**src/rtl/pc_ctrl_pkg.sv**
```systemverilog
// pc_ctrl_pkg: next-PC op codes, FSM encodings and PC range defaults shared by pc_ctrl, NPC and decoder
package pc_ctrl_pkg;
  localparam logic [1:0] NPC_PC4 = 2'd0;
  localparam logic [1:0] NPC_BR  = 2'd1;
  localparam logic [1:0] NPC_J   = 2'd2;
  localparam logic [1:0] NPC_JR  = 2'd3;
  localparam logic [31:0] PC_RESET_DEF = 32'h0000_3000;
  localparam logic [31:0] PC_MAX_DEF   = 32'h0000_6FFC;
  typedef enum logic [1:0] {S_FETCH, S_EXEC, S_UPDATE, S_HALT} state_t;
  function automatic logic pc_legal(input logic [31:0] t, input logic [31:0] lo, input logic [31:0] hi);
    return (t[1:0] == 2'b00) && (t >= lo) && (t <= hi);
  endfunction
endpackage

```
**src/rtl/pc_ctrl.sv**
```systemverilog
// pc_ctrl: fetch/execute/update sequencer owning the PC, instruction latch and retire counter
module pc_ctrl
  import pc_ctrl_pkg::*;
#(
  parameter logic [31:0] PC_RESET = PC_RESET_DEF,
  parameter logic [31:0] PC_MAX   = PC_MAX_DEF,
  parameter int          FETCH_TO = 16
) (
  input  logic        clk,
  input  logic        reset,
  input  logic [1:0]  npc_op_in,
  input  logic        br_taken,
  input  logic [31:0] npc_in,
  input  logic [31:0] pc4_in,
  output logic        imem_req,
  input  logic        imem_ack,
  input  logic [31:0] instr_in,
  input  logic        ex_done,
  output logic [31:0] pc,
  output logic [1:0]  npc_op,
  output logic [31:0] instr_out,
  output logic        instr_valid,
  output logic [31:0] retired,
  output logic        halt
);
  localparam logic [4:0] TO_LAST = 5'(FETCH_TO - 1);
  state_t      state_q, state_d;
  logic [31:0] pc_q, pc_d, instr_q, instr_d, ret_q, ret_d;
  logic [4:0]  wait_q, wait_d;
  logic        op_active;
  logic [31:0] target;
  assign op_active   = (state_q == S_EXEC) || (state_q == S_UPDATE);
  assign npc_op      = !op_active ? NPC_PC4 : (npc_op_in == NPC_BR && !br_taken) ? NPC_PC4 : npc_op_in;
  assign target      = (npc_op != NPC_PC4) ? npc_in : pc4_in;
  assign imem_req    = state_q == S_FETCH;
  assign instr_valid = state_q == S_EXEC;
  assign halt        = state_q == S_HALT;
  assign pc          = pc_q;
  assign instr_out   = instr_q;
  assign retired     = ret_q;
  // next state: an ack wins over a same-cycle timeout; an illegal target freezes pc and halts
  always_comb begin
    state_d = state_q;
    pc_d    = pc_q;
    instr_d = instr_q;
    ret_d   = ret_q;
    wait_d  = '0;
    case (state_q)
      S_FETCH:
        if (imem_ack) begin
          instr_d = instr_in;
          state_d = S_EXEC;
        end else if (wait_q == TO_LAST) state_d = S_HALT;
        else wait_d = wait_q + 5'd1;
      S_EXEC: state_d = ex_done ? S_UPDATE : S_EXEC;
      S_UPDATE: begin
        ret_d   = ret_q + 32'd1;
        pc_d    = pc_legal(target, PC_RESET, PC_MAX) ? target : pc_q;
        state_d = pc_legal(target, PC_RESET, PC_MAX) ? S_FETCH : S_HALT;
      end
      default: ;
    endcase
  end
  // state registers with synchronous reset back to a fresh fetch at PC_RESET
  always_ff @(posedge clk) begin
    if (reset) begin
      state_q <= S_FETCH;
      pc_q    <= PC_RESET;
      instr_q <= '0;
      ret_q   <= '0;
      wait_q  <= '0;
    end else begin
      state_q <= state_d;
      pc_q    <= pc_d;
      instr_q <= instr_d;
      ret_q   <= ret_d;
      wait_q  <= wait_d;
    end
  end
endmodule
```
**config.mk**
```make
export PLATFORM = ihp-sg13g2
export DESIGN_NAME = pc_ctrl
export DESIGN_NICKNAME = d
export VERILOG_FILES = /design/src/rtl/pc_ctrl_pkg.sv /design/src/rtl/pc_ctrl.sv
export SDC_FILE = /design/constraint.sdc
export NUM_CORES = 1
export LEC_CHECK = 0
export ABC_AREA = 0
export BUFFER_PORTS_ARGS = -buffer_cell sg13g2_buf_1
export CAP_MARGIN = 20
export CORE_MARGIN = 22
export CORE_UTILIZATION = 45
export DETAILED_ROUTE_END_ITERATION = 8
export PLACE_DENSITY = 0.75
export SLEW_MARGIN = 5
export SYNTH_ARGS = -nofsm -noshare
export SYNTH_HDL_FRONTEND = slang
export SYNTH_SLANG_ARGS = --single-unit
```
**constraint.sdc**
```tcl
create_clock -name clk -period 1.2 [get_ports clk]
set_input_delay 0.12 -clock clk [delete_from_list [all_inputs] [get_ports clk]]
set_output_delay 0.12 -clock clk [all_outputs]
set_load 0.1 [all_outputs]
```
==> results.md, run 1 <==
* Outcome: finished, violations left
* Failing checks: max-fanout violations
* P_int at slightly above 0.007 W
* Hold Fails Final Rpt at 0
* GP Congestion at approximately 0.55
* Synthesis Warnings at 1
* Worst skew pair latency at 0.30 ns
* # clock sinks at 103
* Vias/cell at 5.215
* Complex-gate fraction of the synthesized area at roughly 6.4%
* Top-area cell type share of the netlist area at 55.30%
* Die Span Y at 186.4 um
* Pre-CTS setup slack at -0.05731 ns
* Xor-xnor portion of the synthesized cell area at 4.295%
* Initial antenna violation count at 0
* Largest cells by area after synthesis: dfrbpq_1 55%, nand2_1 8.4%, a21oi_1 4.6%, mux2_1 3.0%, nor2_1 2.7%
* Design area at ~13,000 um^2
* # nets final at 1,022
* Sequential share of power at 53.8%
* Slew margin rel. at approximately 80%
* Sequential share of the synthesized area at 55.30%
* Hold crit path type: in -> reg
* Proportion of layout cells with a drive suffix above 1 at 13.20%
* Vias in the first global route at 5,018
* First-pass GRT wire length at ~35,000 um
* Clock transition at path regs at 0.03 ns
* DRT Wirelength at 23,500 um
* Largest net degree at the start of global routing at 17
* 1st-iter DRT viols at between 200 and 300
* ANT cells at 0
* RSZ-0062 raised after global routing: true
* Num ports at 204
* Residual DRC count at 0
* TritonCTS buffer count at 17
* Final ANT Viol Nets at 0
* Core Area at 19,870 um^2
* Cell Area, Synth at 9125 um^2
* Post-DR wirelength/cell at 25.21 um
* Longest Clk Path Bufs at 2
* Mux cell area share after synthesis at roughly 3%
* CTS tree: built
* Clock root cell: buf_8
* FF+latch count, synth at 103
* CP required at 1.38 ns
* Hold slack at approximately 0.013 ns
* Switching Fraction at 19.58%
* Peak VDD IR at 6.785 mV
* WL Metal2 at 13,230 um
* Worst Setup Start Kind: flop
* H-tree lvl count at 4
* Yosys top cell by area: dfrbpq_1
* Metal3 wire len at 9328 um
* Well tap count at 0
* Final HPWL DP at 19,100 um
* Max-cap violations at 0
* CP Data Arrival Time at 1.36 ns
* Most common cell after layout, fill and taps aside: buf_1
* Net Sw Power at around 0.0017 W
* Die ar. at around 35,000 um^2
* Cells after Synth at between 500 and 600
* Largest family of logic cells by synthesized area: simple AND/OR/NAND/NOR gates
* Worst Setup End Kind: flop
* Clk pwr share at a little over a third
* Overflow after GRT at 0
* Initial Utilization at 45.92%
* Post-placement cell area at 11,690 um^2
* Die Wd at 186.4 um
* Pwr dens at 672.0 nW/um^2
* WL Metal4 at roughly 940 um
* Area grow syn2layout at 45.10%
* Count of cell types in the netlist at 35
* Simple-gate share of the synthesized area at about 27%
* Total Routing Usage GR at 9.082%
* Period minus WS final at 1.179 ns
* Most frequent cells in the layout: 244 x buf_1, 103 x tiehi, 85 x nand2_1, 74 x dfrbpq_1, 46 x a21oi_1
* Worst-margin pin slew at 0.4596 ns
* Port Buf Inserts at 203
* Fmax at 848.1 MHz
* Leakage at approximately 500 nW
* Slew Viols, Final at 0
* Syn Area/Cell at 17.45 um^2
* Drt pass-1 iters at 4
* Via count at around 5,000
* Filler instances at around 980
* Crit Path Class: reg -> reg
* Logic pwr share at between 10 and 15%
* Final setup violation count at 0
* Final worst slack at about 0.021 ns
* Final Skew at 0.003397 ns
* Fin crit share at 98.26%
* FP Rows at 37
* Max-fanout violation count at 1
* Crit Path Max Fanout at 8
final cells by class:
type	count	area (um^2)	area share, %
clock inverter	9	48.99	0.3700
clock buffer	23	792.9	5.989
multi-input combinational	382	3816	28.82
timing repair buffer	307	2707	20.45
inverter	5	29.03	0.2193
tie	103	747.5	5.646
sequential	103	5098	38.51
power groups by stage:
| stage | combinational (W) | sequential [W] | clock [W] |
|---|---|---|---|
| 2_1_floorplan | 0.000448 | 0.00509 | 0 |
| 3_3_place_gp | 0.000894 | 0.00483 | 0 |
| 3_5_place_dp | 0.000916 | 0.00483 | 0 |
| 4_1_cts | 0.000982 | 0.00479 | 0.00316 |
| 5_1_grt | 0.00110 | 0.00479 | 0.00328 |
| 6_report | 0.00102 | 0.00479 | 0.00309 |
repair_timing:
action                                  in CTS  in global routing
hold endpoints to repair                    30                  0
hold buffers                                30                  0
setup buffers                                3                 13
pin swaps                                    1                 16
resized for setup                            3                 14
endpoints found under the setup margin       6                 43
kinds of logic after synthesis:
| group | count (synthesis) |
|---|---|
| buf+inv | 37 |
| simple gates | 277 |
| flops | 103 |
| mux | 15 |
| other cells | 1 |
| compound gates | 63 |
| xor+xnor | 27 |
state kept, by name, indices dropped and copies added (netlist names):
signal     cells
state_q        2
instr_out     32
pc            32
retired       32
wait_q         5
critical path, stage by stage (launching register included):
cell	delay (ns)
dfrbpq_2	0.19
nand4_1	0.16
nor4_2	0.20
buf_8	0.13
nand4_1	0.15
nor3_1	0.13
a21o_1	0.10
synth_stat cells:
master and instances:
nor2_2 1, nand3b_1 5, nand2b_1 2, or3_1 3, nor2_1 34, nor4_2 4
buf_16 2, inv_2 1, o21ai_1 14, a21oi_2 2, xor2_1 17, and2_1 25
xnor2_1 10, or4_1 3, and3_1 1, nor2b_1 17, nand3_1 19, nor3_2 2
buf_1 25, inv_1 4, buf_2 2, a21o_1 1, nand2_1 106, nand4_1 15
nor2b_2 1, nor4_1 21, and4_1 1, a21oi_1 46, nor3_1 8, buf_8 1
tiehi 1, mux2_1 15, or2_1 9, dfrbpq_1 103, buf_4 2
metrics by stage:
stage | TNS (ns) | total power [W] | util (%) | std cells
after floorplan | -1.280 | 0.005535 | - | 625
after global placement | 0 | 0.005722 | 58.85 | 854
after detailed placement | -0.3050 | 0.005749 | 58.85 | 854
after CTS | -0.01392 | 0.008926 | 65.70 | 919
after global routing | -0.6626 | 0.009166 | 66.63 | 932
final | 0 | 0.008897 | 66.63 | 932
routing by layer:
metal   up-vias  track usage, %  part of all wire [%]
Metal1     2561               -                     -
Metal2     2145           24.28                    56
Metal5        -               0                     0
Metal3      154           12.97                    40
Metal4        0          0.4877                   4.0
path summary, 6_finish.rpt:
check | from | to | slack (ns) | cells after the start
max | retired[4] | retired[23] | 0.02 | 6
min | instr_in[7] | instr_out[7] | 0.01 | 3
max reg2reg | retired[4] | retired[23] | 0.02 | 6
min reg2reg | pc[23] | pc[23] | 0.27 | 1
(Power assumes the default switching activity.)
==> run 2, diff against run 1 <==
--- a/config.mk
+++ b/config.mk
@@ -5,7 +5,7 @@
 export SDC_FILE = /design/constraint.sdc
 export NUM_CORES = 1
 export LEC_CHECK = 0
-export ABC_AREA = 0
+export ABC_AREA = 1
 export BUFFER_PORTS_ARGS = -buffer_cell sg13g2_buf_1
 export CAP_MARGIN = 20
 export CORE_MARGIN = 22
==> run 2 against run 1 <==
Against the previous run:
- the flow finishes with violations (max-fanout violations, negative setup slack)
- cell area rose by 2.7%
- setup slack got worse by 0.55 ns
- count of clock-buffer cells in the layout did not move
- die area barely moved
- flip-flop and latch count did not move
- sequential power rose by 2%
- synthesized cell count rose by 13%
- register-to-register slack got worse by 0.55 ns
- cell count rose by 12%
- sequential share of layout area fell by 1.1 points
- fmax fell by 32%
- critical path depth rose by 10
- largest power group unchanged
==> results.md, run 2 <==
* Outcome: finished, violations left (unchanged)
* Failing checks: max-fanout violations, negative setup slack (was max-fanout violations)
* Clock transition at path regs at 0.03 ns (about the same)
* Die ar. at 34,730 um^2 (was 34,740 um^2)
* Die Wd at 186.4 um (about the same)
* Core Area at 19,870 um^2 (unchanged)
* Initial Utilization at 45.89% (was 45.92%)
* Post-DR wirelength/cell at 20.96 um (was 25.21 um)
* CP Data Arrival Time at 1.90 ns (was 1.36 ns)
* Most frequent cell after synthesis: dfrbpq_1 (was nand2_1)
* Final ANT Viol Nets at 0 (unchanged)
* Total Routing Usage GR at 8.576% (was 9.082%)
* Longest Clk Path Bufs at 2 (unchanged)
* Cell Area, Synth at 9119 um^2 (was 9125 um^2)
* CTS tree: built (unchanged)
* Max-fanout violation count at 1 (unchanged)
* Vias/cell at 4.679 (was 5.215)
* Residual DRC count at 0 (unchanged)
* Slew margin rel. at 81.82% (was 81.67%)
* Period minus WS final at 1.730 ns (was 1.179 ns)
* # nets final at 1,136 (was 1,022)
* Post-synth top cells: 103 x dfrbpq_1, 87 x nand2_1, 64 x inv_1 (was 106 x nand2_1, 103 x dfrbpq_1, 46 x a21oi_1)
* FF+latch count, synth at 103 (unchanged)
* Initial antenna violation count at 0 (unchanged)
* Drt pass-1 iters at 4 (unchanged)
* Leakage at 472.6 nW (was 497.7 nW)
* TritonCTS buffer count at 17 (unchanged)
* Overflow after GRT at 0 (unchanged)
* Vias in the first global route at 5,085 (was 5,018)
* Worst Setup Start Kind: flop (unchanged)
* 1st-iter DRT viols at 221 (was 257)
* GP Congestion at 0.5512 (was 0.5543)
* Fmax at 577.9 MHz (was 848.1 MHz)
* Well tap count at 0 (unchanged)
* Num ports at 204 (unchanged)
* Synthesis Warnings at 1 (unchanged)
* Port Buf Inserts at 203 (unchanged)
* Crit Path Class: reg -> reg (unchanged)
* Pwr dens at 706.9 nW/um^2 (was 672.0 nW/um^2)
* Proportion of layout cells with a drive suffix above 1 at 12.91% (was 13.20%)
* Syn Area/Cell at 15.46 um^2 (was 17.45 um^2)
* Most used DFF post-synth: dfrbpq_1 (unchanged)
* Area grow syn2layout at 49.05% (was 45.10%)
* Hold slack at 0.02321 ns (was 0.01253 ns)
* First-pass GRT wire length at 33,860 um (was 35,220 um)
* Via count at 4,894 (was 4,860)
* CP required at 1.37 ns (was 1.38 ns)
* Final setup violation count at 54 (was 0)
* Cells after Synth at 590 (was 523)
* Largest cells by area after synthesis: dfrbpq_1 55%, nand2_1 6.9%, a21oi_1 6.2%, nor2_1 4.4%, o21ai_1 3.9% (was dfrbpq_1 55%, nand2_1 8.4%, a21oi_1 4.6%, mux2_1 3.0%, nor2_1 2.7%)
* Die Span Y at 186.4 um (about the same)
* Final Skew at 0.004477 ns (was 0.003397 ns)
* # clock sinks at 103 (unchanged)
* DRT Wirelength at 21,930 um (was 23,500 um)
* Max-cap violations at 0 (unchanged)
* Hold_buf cts at 0 (was 30)
* Final HPWL DP at 18,290 um (was 19,100 um)
* Count of cell types in the netlist at 28 (was 35)
* Crit Path Max Fanout at 7 (was 8)
* FP Rows at 37 (unchanged)
* Worst skew pair latency at 0.29 ns (was 0.30 ns)
* Worst-margin pin slew at 0.4559 ns (was 0.4596 ns)
* Fin crit share at 144.2% (was 98.26%)
* Peak VDD IR at 7.443 mV (was 6.785 mV)
* Top-area cell type share of the netlist area at 55.33% (was 55.30%)
* Largest net degree at the start of global routing at 17 (unchanged)
* H-tree lvl count at 4 (unchanged)
* Most frequent cells in the layout: 314 x buf_1, 103 x tiehi, 85 x dfrbpq_1, 73 x inv_1, 65 x nand2_1 (was 244 x buf_1, 103 x tiehi, 85 x nand2_1, 74 x dfrbpq_1, 46 x a21oi_1)
* Yosys top cell by area: dfrbpq_1 (unchanged)
* Pre-CTS setup slack at -0.5285 ns (was -0.05731 ns)
* Most common cell after layout, fill and taps aside: buf_1 (unchanged)
* Sequential share of the synthesized area at 55.33% (was 55.30%)
* Slew Viols, Final at 0 (unchanged)
* Hold crit path type: in -> reg (unchanged)
* Final worst slack at -0.5304 ns (was 0.02087 ns)
* Hold Fails Final Rpt at 0 (unchanged)
* Clock root cell: buf_8 (unchanged)
* Worst Setup End Kind: flop (unchanged)
* ANT cells at 0 (unchanged)
* RSZ-0062 raised after global routing: true (unchanged)
## run 2: worst paths after layout
kind	from	endpoint	slack, ns	cells after the start
max	state_q[1]	pc[9]	-0.53	16
min	instr_in[1]	instr_out[1]	0.02	3
max reg2reg	state_q[1]	pc[9]	-0.53	16
min reg2reg	wait_q[0]	wait_q[0]	0.27	1
## run 2: area by class of cell
class	count	area, um^2
inverter	67	377.4
clock buffer	23	792.9
sequential	103	5079
multi-input combinational	388	3551
timing repair buffer	353	2996
tie	103	747.5
clock inverter	9	48.99
fill	999	6280
## run 2: worst max-delay path, cell delays in order, from the launching register on
cell and delay (ns):
dfrbpq_2 0.19, xor2_1 0.20, nand2_2 0.13, nand2_2 0.12
buf_2 0.11, nand2b_1 0.05, nand2_1 0.05, nand2_2 0.06
nor3_2 0.11, nand2_2 0.06, nor2_2 0.08, nand3_1 0.08
buf_4 0.11, buf_16 0.08, buf_8 0.07, nand2_1 0.04
a21oi_2 0.05
## run 2: logic make-up after synthesis
family	share of synthesized area (%)
xor gates and xnor gates	0.3183
other	0.07959
buffers and inverters	7.143
DFF	55.33
AOI/OAI and AO/OA	10.05
and+or+nand+nor	27.08
## run 2: per-stage QoR
step                std cells  TNS, ns  util [%]  cell area, um^2  total power (W)
floorplan                 692   -26.82         -            10040         0.006027
global placement          999   -18.28     61.99            12320         0.006391
finish                   1046   -21.07     68.40            13590         0.009608
CTS                      1034   -19.39     66.70            13250         0.009608
global route             1046   -29.20     68.40            13590         0.009957
detailed placement        999   -21.12     61.99            12320         0.006414
## run 2: power breakdown
part / internal, W / switching [W]
Clock: 0.00207 / 0.00104
Sequential: 0.00482 / 0.0000417
Combinational: 0.000524 / 0.00111
## run 2: timing repair
action	in CTS	in global routing
setup buffers	4	14
pin swaps	6	19
resized for setup	15	38
setup endpoints to repair	56	64
## run 2: per-layer routing
metal	track usage, %	wire length [um]	vias up	share of wire [%]
Metal5	0	0	-	0
Metal4	0	270	0	1.2
Metal3	12.22	8635	56	39
Metal2	23.42	13020	2062	59
Metal1	-	-	2776	-
==> run 3, diff against run 2 <==
--- a/config.mk
+++ b/config.mk
@@ -12,6 +12,7 @@
 export CORE_UTILIZATION = 45
 export DETAILED_ROUTE_END_ITERATION = 8
 export PLACE_DENSITY = 0.75
+export RECOVER_POWER = 100
 export SLEW_MARGIN = 5
 export SYNTH_ARGS = -nofsm -noshare
 export SYNTH_HDL_FRONTEND = slang
==> run 3 against run 2 <==
Against the previous run:
- the run still ends with max-fanout violations, negative setup slack unresolved
- clock power about the same
- setup slack worse by 0.0011 ns
- largest power group unchanged
- largest cell class unchanged
- fmax about the same
- core utilization down 0.16 points
- flip-flop and latch count unchanged
- critical path type unchanged
==> results.md, run 3 (synthesized netlist as in run 2, its figures left out) <==
* Outcome: finished, violations left (unchanged)
* Failing checks: max-fanout violations, negative setup slack (unchanged)
* Overflow after GRT at 0 (unchanged)
* CP most frequent cell: nand2_2 (unchanged)
* Pwr dens at 708.1 nW/um^2 (was 706.9 nW/um^2)
* Clock transition at path regs at 0.03 ns (about the same)
* CP Data Arrival Time at 1.90 ns (about the same)
* Well tap count at 0 (unchanged)
* Proportion of layout cells with a drive suffix above 1 at 11.95% (was 12.91%)
* Max-fanout violation count at 1 (unchanged)
* Fin cells at 1,046 (unchanged)
* Largest net degree at the start of global routing at 17 (unchanged)
* Port Buf Inserts at 203 (unchanged)
* Initial antenna violation count at 0 (unchanged)
* DRT Wirelength at 21,880 um (was 21,930 um)
* H-tree lvl count at 4 (unchanged)
* Hold_buf cts at 0 (unchanged)
* Max-cap violations at 0 (unchanged)
* Final Skew at 0.004370 ns (was 0.004477 ns)
* Fin crit share at 144.3% (was 144.2%)
* First-pass GRT wire length at 33,860 um (unchanged)
* Die Wd at 186.4 um (unchanged)
* # clock sinks at 103 (unchanged)
* Initial Utilization at 45.89% (unchanged)
* Worst-margin pin slew at 0.4574 ns (was 0.4559 ns)
* Via count at 4,888 (was 4,894)
* # nets final at 1,136 (unchanged)
* Vias/cell at 4.673 (was 4.679)
* Clock root cell: buf_8 (unchanged)
* Area grow syn2layout at 48.69% (was 49.05%)
* Num ports at 204 (unchanged)
* GP Congestion at 0.5512 (unchanged)
* Worst-path cell chain: xor2_1 -> nand2_2 -> nand2_2 -> buf_2 -> nand2b_1 -> nand2_1 -> nand2_2 -> nor3_2 -> nand2_2 -> nor2_2 -> nand3_1 -> buf_4 -> buf_16 -> buf_8 -> nand2_1 -> a21oi_2 (unchanged)
* ANT cells at 0 (unchanged)
* Post-DR wirelength/cell at 20.92 um (was 20.96 um)
* Crit Path Max Fanout at 7 (unchanged)
* Peak VDD IR at 7.443 mV (about the same)
* Final HPWL DP at 18,290 um (unchanged)
* Period minus WS final at 1.732 ns (was 1.730 ns)
* Final setup violation count at 60 (was 54)
* Slowest CP cell: xor2_1 (unchanged)
* Core Area at 19,870 um^2 (unchanged)
* Worst Setup End Kind: flop (unchanged)
* Buf/Inv on CP at 4 (unchanged)
* 1st-iter DRT viols at 223 (was 221)
* Total Routing Usage GR at 8.576% (unchanged)
* Die ar. at 34,730 um^2 (unchanged)
* FP Rows at 37 (unchanged)
* Placed Cells at 999 (unchanged)
* Most frequent cells in the layout: 322 x buf_1, 103 x tiehi, 85 x dfrbpq_1, 73 x inv_1, 66 x nand2_1 (was 314 x buf_1, 103 x tiehi, 85 x dfrbpq_1, 73 x inv_1, 65 x nand2_1)
* Residual DRC count at 0 (unchanged)
* Worst Setup Start Kind: flop (unchanged)
* Hold crit path type: in -> reg (unchanged)
* Worst skew pair latency at 0.29 ns (about the same)
* Slew Viols, Final at 0 (unchanged)
* Final worst slack at -0.5315 ns (was -0.5304 ns)
* Crit Path Class: reg -> reg (unchanged)
* Vias in the first global route at 5,085 (unchanged)
* Longest Clk Path Bufs at 2 (unchanged)
* Fmax at 577.5 MHz (was 577.9 MHz)
* Most common cell after layout, fill and taps aside: buf_1 (unchanged)
* TritonCTS buffer count at 17 (unchanged)
* CP required at 1.37 ns (about the same)
* Drt pass-1 iters at 4 (unchanged)
* Die Span Y at 186.4 um (unchanged)
* Top cell family by delay on the critical path: simple AND/OR/NAND/NOR gates (unchanged)
* Final ANT Viol Nets at 0 (unchanged)
* Hold Fails Final Rpt at 0 (unchanged)
* RSZ-0062 raised after global routing: true (unchanged)
* Leakage at 473.1 nW (was 472.6 nW)
* Slew margin rel. at 81.76% (was 81.82%)
* Crit-path max cell delay at 0.20 ns (about the same)
* Fin Setup TNS at -22.08 ns (was -21.07 ns)
* CTS tree: built (unchanged)
==> run 3: cell types whose count changed in the layout (fill, tap and decap cells not counted) <==
cell / delta
nor2_2: -1
nand2_2: -1
buf_4: -2
nand2_1: +1
nor2_1: +1
buf_1: +8
buf_2: -6
==> run 3: where the power goes <==
part	total, W	switching [W]	internal [W]
sequential	0.00487	0.0000417	0.00482
combinational	0.00162	0.00110	0.000516
clock	0.00311	0.00104	0.00207
total	0.00960	0.00219	0.00741
==> run 3: per-layer routing <==
| metal | up-vias | part of all wire (%) | wire length, um | GRT usage, % |
|---|---|---|---|---|
| Metal4 | 0 | 1.2 | 271 | 0 |
| Metal3 | 57 | 39 | 8611 | 12.22 |
| Metal1 | 2776 | - | - | - |
| Metal2 | 2055 | 59 | 13000 | 23.42 |
| Metal5 | - | 0 | 0 | 0 |
==> run 3: cell type report <==
type                       instances  area (um^2)
tie                              103        747.5
clock buffer                      23        792.9
clock inverter                     9        48.99
sequential                       103         5079
fill                            1005         6312
inverter                          67        377.4
multi-input combinational        388         3544
timing repair buffer             353         2970
==> run 3: what timing repair did <==
| action | in CTS | in global routing |
|---|---|---|
| pin swaps | 6 | 19 |
| setup endpoints to repair | 56 | 64 |
| gates resized for setup | 15 | 38 |
| endpoints found under the hold margin | 0 | 0 |
| setup buffers | 4 | 14 |
==> run 3: through the flow <==
step	utilization (%)	worst slack (ns)	area (um^2)	total power [W]	hold slack [ns]
after floorplan	-	-0.4249	10040	0.006027	0.2445
after global placement	61.99	-0.4715	12320	0.006391	0.2616
after detailed placement	61.99	-0.5285	12320	0.006414	0.2643
after CTS	66.70	-0.4653	13250	0.009608	0.001930
after global routing	68.23	-0.6700	13560	0.009948	0.007480
final	68.23	-0.5315	13560	0.009601	0.02222
==> run 3: final timing paths <==
check              startpoint      endpoint  slack [ns]  cells after the start
setup reg to reg   state_q[1]         pc[9]       -0.53                     16
setup / recovery   state_q[1]         pc[9]       -0.53                     16
hold / removal    instr_in[1]  instr_out[1]        0.02                      3
hold reg to reg     wait_q[0]     wait_q[0]        0.27                      1
==> run 3: worst register-to-register path, delay by kind of cell (launching register included) <==
| kind | cells | stage delay [ns] |
|---|---|---|
| buf+inv | 4 | 0.38 |
| flops | 1 | 0.19 |
| xor+xnor | 1 | 0.20 |
| compound gates | 1 | 0.05 |
| simple gates | 10 | 0.78 |
